`config.mk`:
```
export PLATFORM = ihp-sg13g2
export DESIGN_NAME = fifo_in_arb
export DESIGN_NICKNAME = d
export VERILOG_FILES = /design/src/rtl/fifo_in_arb.sv
export SDC_FILE = /design/constraint.sdc
export NUM_CORES = 1
export LEC_CHECK = 0
export BUFFER_PORTS_ARGS = -buffer_cell sg13g2_buf_1
export CAP_MARGIN = 20
export CORE_UTILIZATION = 42
export CTS_CLUSTER_SIZE = 4
export DETAILED_ROUTE_END_ITERATION = 16
export PLACE_DENSITY = 0.85
export SKIP_LAST_GASP = 1
export SLEW_MARGIN = 20
export SYNTH_ARGS = -nofsm -noshare
export SYNTH_HDL_FRONTEND = slang
export SYNTH_SLANG_ARGS = --single-unit
```
`constraint.sdc`:
```
create_clock -name clk -period 1.2 [get_ports clk]
set_input_delay 0.18 -clock clk [delete_from_list [all_inputs] [get_ports clk]]
set_output_delay 0.18 -clock clk [all_outputs]
set_load 0.01 [all_outputs]
```
`src/rtl/fifo_in_arb.sv`:
```
// Round-robin arbiter sharing one FIFO write port among NUM_REQ producers.
// Optional packet lock (grant held until req_last) enabled by defining FIFO_ARB_LOCK_EN.
module fifo_in_arb #(
  parameter int unsigned NUM_REQ    = 4,
  parameter int unsigned DATA_WIDTH = 8
) (
  input  logic                             clk,
  input  logic                             rst,
  input  logic [NUM_REQ*DATA_WIDTH-1:0]    req_data,
  input  logic [NUM_REQ-1:0]               req_vld,
  input  logic [NUM_REQ-1:0]               req_last,
  output logic [NUM_REQ-1:0]               req_rdy,
  output logic [DATA_WIDTH-1:0]            data_in,
  output logic                             data_in_vld,
  input  logic                             data_in_rdy,
  output logic [$clog2(NUM_REQ)-1:0]       grant_id,
  output logic                             busy
);

  localparam int unsigned ID_W = $clog2(NUM_REQ);

  logic [ID_W-1:0] rr_ptr;
  logic [ID_W-1:0] win;
  logic [ID_W-1:0] g;
  logic [ID_W-1:0] g_next;
  logic            space;
  logic            take;

  // First requester at or after rr_ptr, wrapping modulo NUM_REQ.
  always_comb begin
    logic found;
    int unsigned idx;
    win   = rr_ptr;
    found = 1'b0;
    for (int unsigned k = 0; k < NUM_REQ; k++) begin
      idx = (int'(rr_ptr) + k) % NUM_REQ;
      if (!found && req_vld[idx]) begin
        win   = ID_W'(idx);
        found = 1'b1;
      end
    end
  end

`ifdef FIFO_ARB_LOCK_EN
  localparam logic [0:0] ST_ARB    = 1'b0;
  localparam logic [0:0] ST_LOCKED = 1'b1;

  logic [0:0]      state;
  logic [ID_W-1:0] lock_id;

  assign g    = (state == ST_LOCKED) ? lock_id : win;
  assign busy = data_in_vld || (state == ST_LOCKED);
`else
  logic unused_last;

  assign unused_last = ^req_last;
  assign g           = win;
  assign busy        = data_in_vld;
`endif

  assign space  = !data_in_vld || data_in_rdy;
  assign take   = !rst && req_vld[g] && space;
  assign g_next = (g == ID_W'(NUM_REQ - 1)) ? '0 : g + 1'b1;

  always_comb begin
    req_rdy = '0;
    if (take) req_rdy[g] = 1'b1;
  end

  always_ff @(posedge clk) begin
    if (rst) begin
      data_in     <= '0;
      data_in_vld <= 1'b0;
      rr_ptr      <= '0;
      grant_id    <= '0;
`ifdef FIFO_ARB_LOCK_EN
      state       <= ST_ARB;
      lock_id     <= '0;
`endif
    end else begin
      if (take) begin
        data_in     <= req_data[g*DATA_WIDTH +: DATA_WIDTH];
        data_in_vld <= 1'b1;
      end else if (data_in_rdy) begin
        data_in_vld <= 1'b0;
      end

      if (req_vld[g]) grant_id <= g;

`ifdef FIFO_ARB_LOCK_EN
      // rr_ptr only advances once a packet completes.
      if (take) begin
        if (state == ST_ARB) begin
          if (req_last[g]) begin
            rr_ptr <= g_next;
          end else begin
            state   <= ST_LOCKED;
            lock_id <= g;
          end
        end else if (req_last[g]) begin
          state  <= ST_ARB;
          rr_ptr <= g_next;
        end
      end
`else
      if (take) rr_ptr <= g_next;
`endif
    end
  end

endmodule

```
=== Word level (Yosys, flattened, before mapping) ===
Index checks and enable logic that the tools add are counted.

* Add/subtract/negate cells: 4
* Magnitude comparators: 6
* Eq/ne operators: 1
* Shift operators: 1
* Mux-type cells: 22
* Reduce and logical (&&, ||, !) cells: 13

{| class="wikitable"
|+ Operator list
! kind !! count
|-
| $shiftx A32 B6 Y8 || 1
|-
| $lt A2 B3 Y1 const B || 5
|-
| $mux W1 || 11
|-
| $bmux W1 S2 || 5
|-
| $mux W2 || 4
|-
| $logic_and A1 B1 Y1 || 6
|-
| $logic_not A1 Y1 || 5
|-
| $add A2 B1 Y2 const B || 2
|-
| $add A2 B2 Y2 const B || 2
|-
| $mux W4 || 1
|-
| $demux W1 S2 || 1
|-
| $eq A2 B2 Y1 const B || 1
|-
| $ge A2 B1 Y1 const B || 1
|-
| $reduce_bool A2 Y1 || 1
|-
| $logic_or A1 B1 Y1 || 1
|}

* Bits in registers: 13
* Output and inout bits: 16
* Logic and storage cells: 51

=== Logic depth before layout (Yosys ltp) ===
* Depth after elaboration: 17
* Depth in mapped cells: 7

=== Worst setup path after synthesis ===
Ideal clock, no wire load.

* Kind: flip-flop to flip-flop
* Start: reg rr_ptr[1]
* End: reg data_in[2]
* Library setup time: 0.122 ns
* Arrival: 0.999 ns
* Path slack: 0.079 ns
* Stages on the path, launching flop included: 8
* Period minus slack after synthesis: 1.121 ns
* Cell sequence: dfrbpq_1 nor2b_1 a21oi_1 a22oi_1 buf_8 buf_16 mux4_1 mux2_1

* Longest elaborated chain between the ends: 16
* Elaborated cells on any way between the ends: 28
* Classes of those cells: add/sub: 3; shift: 1; mux: 16; reduce/logical: 8

{| class="wikitable"
|+ RTL lines
! element !! RTL line !! source
|-
| start, declared || 22 || <nowiki>logic [ID_W-1:0] rr_ptr;</nowiki>
|-
| start signal, assigned || 106 || <nowiki>if (take) rr_ptr <= g_next;</nowiki>
|-
| branches (longest 11 deep; another with $add A2 B1 Y2) || - ||
|-
| $mux W2 * || 37 || <nowiki>if (!found && req_vld[idx]) begin</nowiki>
|-
| branches (longest 4 deep; another with $shiftx A32 B6 Y8) || - ||
|-
| end signal, assigned || 82 || <nowiki>data_in <= req_data[g*DATA_WIDTH +: DATA_WIDTH];</nowiki>
|-
| end, declared || 13 || <nowiki>output logic [DATA_WIDTH-1:0] data_in,</nowiki>
|}

Mark *: on every way between the ends. The select of a mux whose other input is x is not followed.
A chain may end at the register's enable or synchronous reset.

=== Worst setup path after layout ===
* Start: reg rr_ptr[0]
* End: out req_rdy[3]

* Longest elaborated chain between the ends: 17
* Elaborated cells on any way between the ends: 33
* Classes of those cells: add/sub: 3; order compare: 2; mux: 19; reduce/logical: 9

{| class="wikitable"
|+ RTL lines
! element !! RTL line !! source
|-
| branches (longest 11 deep; another with $add A2 B1 Y2) || - ||
|-
| $mux W2 * || 37 ||
|-
| $lt A2 B3 Y1 (not written as such), or another cell as far along || 67 || <nowiki>if (take) req_rdy[g] = 1'b1;</nowiki>
|-
| $logic_and A1 B1 Y1 (not written as such) / $mux W1 (equally long branches) || 67, 62 ||
|-
| $mux W1 (not written as such) / $logic_and A1 B1 Y1 (equally long branches) || 67, 62 ||
|-
| $demux W1 S2 / $logic_and A1 B1 Y1 (equally long branches) || 67, 62 ||
|-
| $mux W4 * || 67 ||
|-
| end, declared || 12 || <nowiki>output logic [NUM_REQ-1:0] req_rdy,</nowiki>
|}

Marked as above.

==> impl_metrics.py <==
metrics = {
    "timing": {
        "fmax_ghz": 0.791,
        "slew_headroom_pct": 94.1,
        "setup-violations-final": 4,
        "drv_slew": 0,
        "worst_pin_slew_ps": 148,
        "hold_ws_ps": 236,
        "fin_ws_ps": -65.0,
        "drv_fanout": 0,
        "fin_skew_ps": 5.86,
        "rsz0062_at_grt": "true",
        "min_period_over_period_pct": 105,
        "hold_viol_final": 0,
        "fin_crit_ps": 1270,
    },
    "clock_network": {
        "hold_buffers": 0,
        "clock_latency_ps": 180,
        "clk_pin_slew_worst_paths_ps": 80,
        "clk_path_buf_depth": 2,
        "root_buffer": "buf_2",
        "cts_tree": "done",
        "numCtsBuffers": 3,
        "htree_levels": 1,
        "cts.sinks": 13,
    },
    "layout": {
        "multi_input_area_sq_um": 938,
        "syn2layout_area_growth_pct": 39.0,
        "nNetsFinal": 214,
        "utilization_pct": 62.3,
        "final_layout_size_suffix_gt1_share_pct": 17.6,
        "fill_cells": 193,
        "fin_area_sq_um": 2390,
        "antenna_cells": 0,
        "register_area_sq_um": 640,
    },
    "grt": {
        "antenna_found_initial": 0,
        "grtUsagemetal4_pct": 0,
        "grt_pass1_vias": 931,
        "grt_start_max_net_pins": 9,
        "grt_pass1_wl_mm": 6.16,
        "use_metal2_pct": 17.6,
        "grt_usage_pct": 5.83,
        "grt-ovfl-total": 0,
        "grtUsagemetal3_pct": 7.17,
        "grt.busiest_layer": "Metal2",
    },
    "power": {
        "p_leak_uw": 0.107,
        "max-vdd-ir-drop_mv": 3.87,
        "power.density_nw_per_um2": 617,
        "finalPower_uw": 1470,
    },
    "critical_path": {
        "worstPathArrival_ps": 1090,
        "path_max_fanout": 3,
        "end_kind": "output port",
        "startpoint_type": "flip-flop",
        "cp.required_ps": 1020,
        "worstSetupPathType": "flip-flop to output port",
    },
    "synthesis": {
        "ys_ff_latch": 13,
        "synthFlopType": "dfrbpq_1",
        "synth.distinct_cells": 27,
        "ys_seq_area_share_pct": 37.1,
        "netlist_instances": 86,
        "yosysWarnings": 1,
        "avgSynthCellArea_sq_um": 20.0,
        "syn_area_sq_um": 1720,
    },
    "detailed_routing": {
        "wl_mm": 4.18,
        "postRouteAntennaNets": 0,
        "drtIter0Drc": 70,
        "drc_errors": 0,
        "wl_per_cell_microns": 24.6,
        "drtPass1Iterations": 4,
        "viasPerCell": 5.33,
        "num_vias": 906,
    },
    "hold_path": {
        "hp-class": "input port to flip-flop",
    },
    "status": {
        "violations": "negative setup slack",
        "status": "finished with violations",
    },
    "floorplan": {
        "dieHeight_microns": 98.9,
        "io-pin-count": 59,
        "die_width_microns": 98.9,
        "start_util_pct": 44.8,
        "die_area_sq_um": 9790,
        "core_sq_um": 3830,
        "rows": 16,
        "tapCellCount": 0,
    },
    "placed_design": {
        "port_buffers": 54,
        "dp_hpwl_mm": 3.44,
        "gp_congestion": 0.534,
        "pre_cts_ws_ps": -69.6,
        "place_area_sq_um": 2190,
    },
    "flow_run": {
        "drv_cap": 0,
    },
}
## through the flow
step                      TNS [ps]  cells
final                         -218    170
after global routing          -960    170
after CTS                     -321    173
after detailed placement      -508    159
after global placement       -31.5    159
after floorplan                  0     98
## synth_stat cells, types with 2 or more instances
cell	n	area [sq um]
mux4_1	8	305
nor2b_1	18	163
a21oi_1	3	27.2
inv_1	2	10.9
nor2_1	5	36.3
o21ai_1	5	45.4
nand2b_1	2	18.1
buf_8	3	70.8
dfrbpq_1	13	637
mux2_1	9	163
buf_2	2	18.1
## what timing repair did
action,in CTS,in global routing
pin swaps,2,5
cloned,0,0
setup buffers,10,6
endpoints found under the setup margin,5,13
gates resized for setup,10,10
## registers in the layout (all words and copies together), names as in the netlist
register and cells:
busy 1, data_in 8, grant_id 2, rr_ptr 2
## cell usage in the layout (no fill, tap or decap), drive strengths merged
cell    count
nand3b      1
mux2        9
buf        79
nor4        1
nand2       1
o21ai       5
a22oi       1
nand4       1
dfrbpq     13
inv         3
tiehi      13
nor3        1
or3         1
mux4        8
nor2b      19
a221oi      1
a21oi       3
xnor2       1
or2         2
nand2b      2
nor2        5
## worst paths after layout
| check | from | to | slack, ps | cells after the start |
|---|---|---|---|---|
| hold reg to reg | grant_id[1]$_SDFFE_PP0P_ | grant_id[1]$_SDFFE_PP0P_ | 340 | 2 |
| setup reg to reg | rr_ptr[1]$_SDFFE_PP0P_ | data_in[7]$_SDFFE_PP0P_ | 20 | 7 |
| hold / removal | data_in_rdy | busy$_SDFFE_PP0P_ | 240 | 4 |
| setup / recovery | rr_ptr[0]$_SDFFE_PP0P_ | req_rdy[3] | -70 | 7 |
## logic make-up (layout without fill, tap and decap cells)
logic type      after synthesis  after routing  synth area share [%]
other cells                   1             13                 0.423
xor+xnor                      1              1                 0.846
buf+inv                      10             82                  9.73
compound gates               10             10                  5.71
simple gates                 34             34                  18.9
flops                        13             13                  37.1
mux                          17             17                  27.3
## cell type report
cell class,instances,area share [%]
Inverter,2,0.456
Timing Repair Buffer,76,28.1
Multi-Input combinational cell,62,39.3
Clock inverter,1,0.228
Tie cell,13,3.95
Clock buffer,3,1.14
Sequential cell,13,26.8
## layer usage
metal	routed length [microns]	share of wire, %
Metal2	2630	63
Metal4	193	4.6
Metal3	1360	33
Metal5	0	0
## critical path, cell delays in order, from the launching register on
cell,delay (ps)
dfrbpq_2,210
inv_1,60
a21oi_1,100
a22oi_1,130
buf_1,110
or2_2,150
nor2_2,60
buf_2,90
## power by group
group	internal, uW	switching (uW)
combinational	385	222
clock	53.1	96.6
sequential	687	28.3
Note: power is estimated with default switching activity, not from simulation.
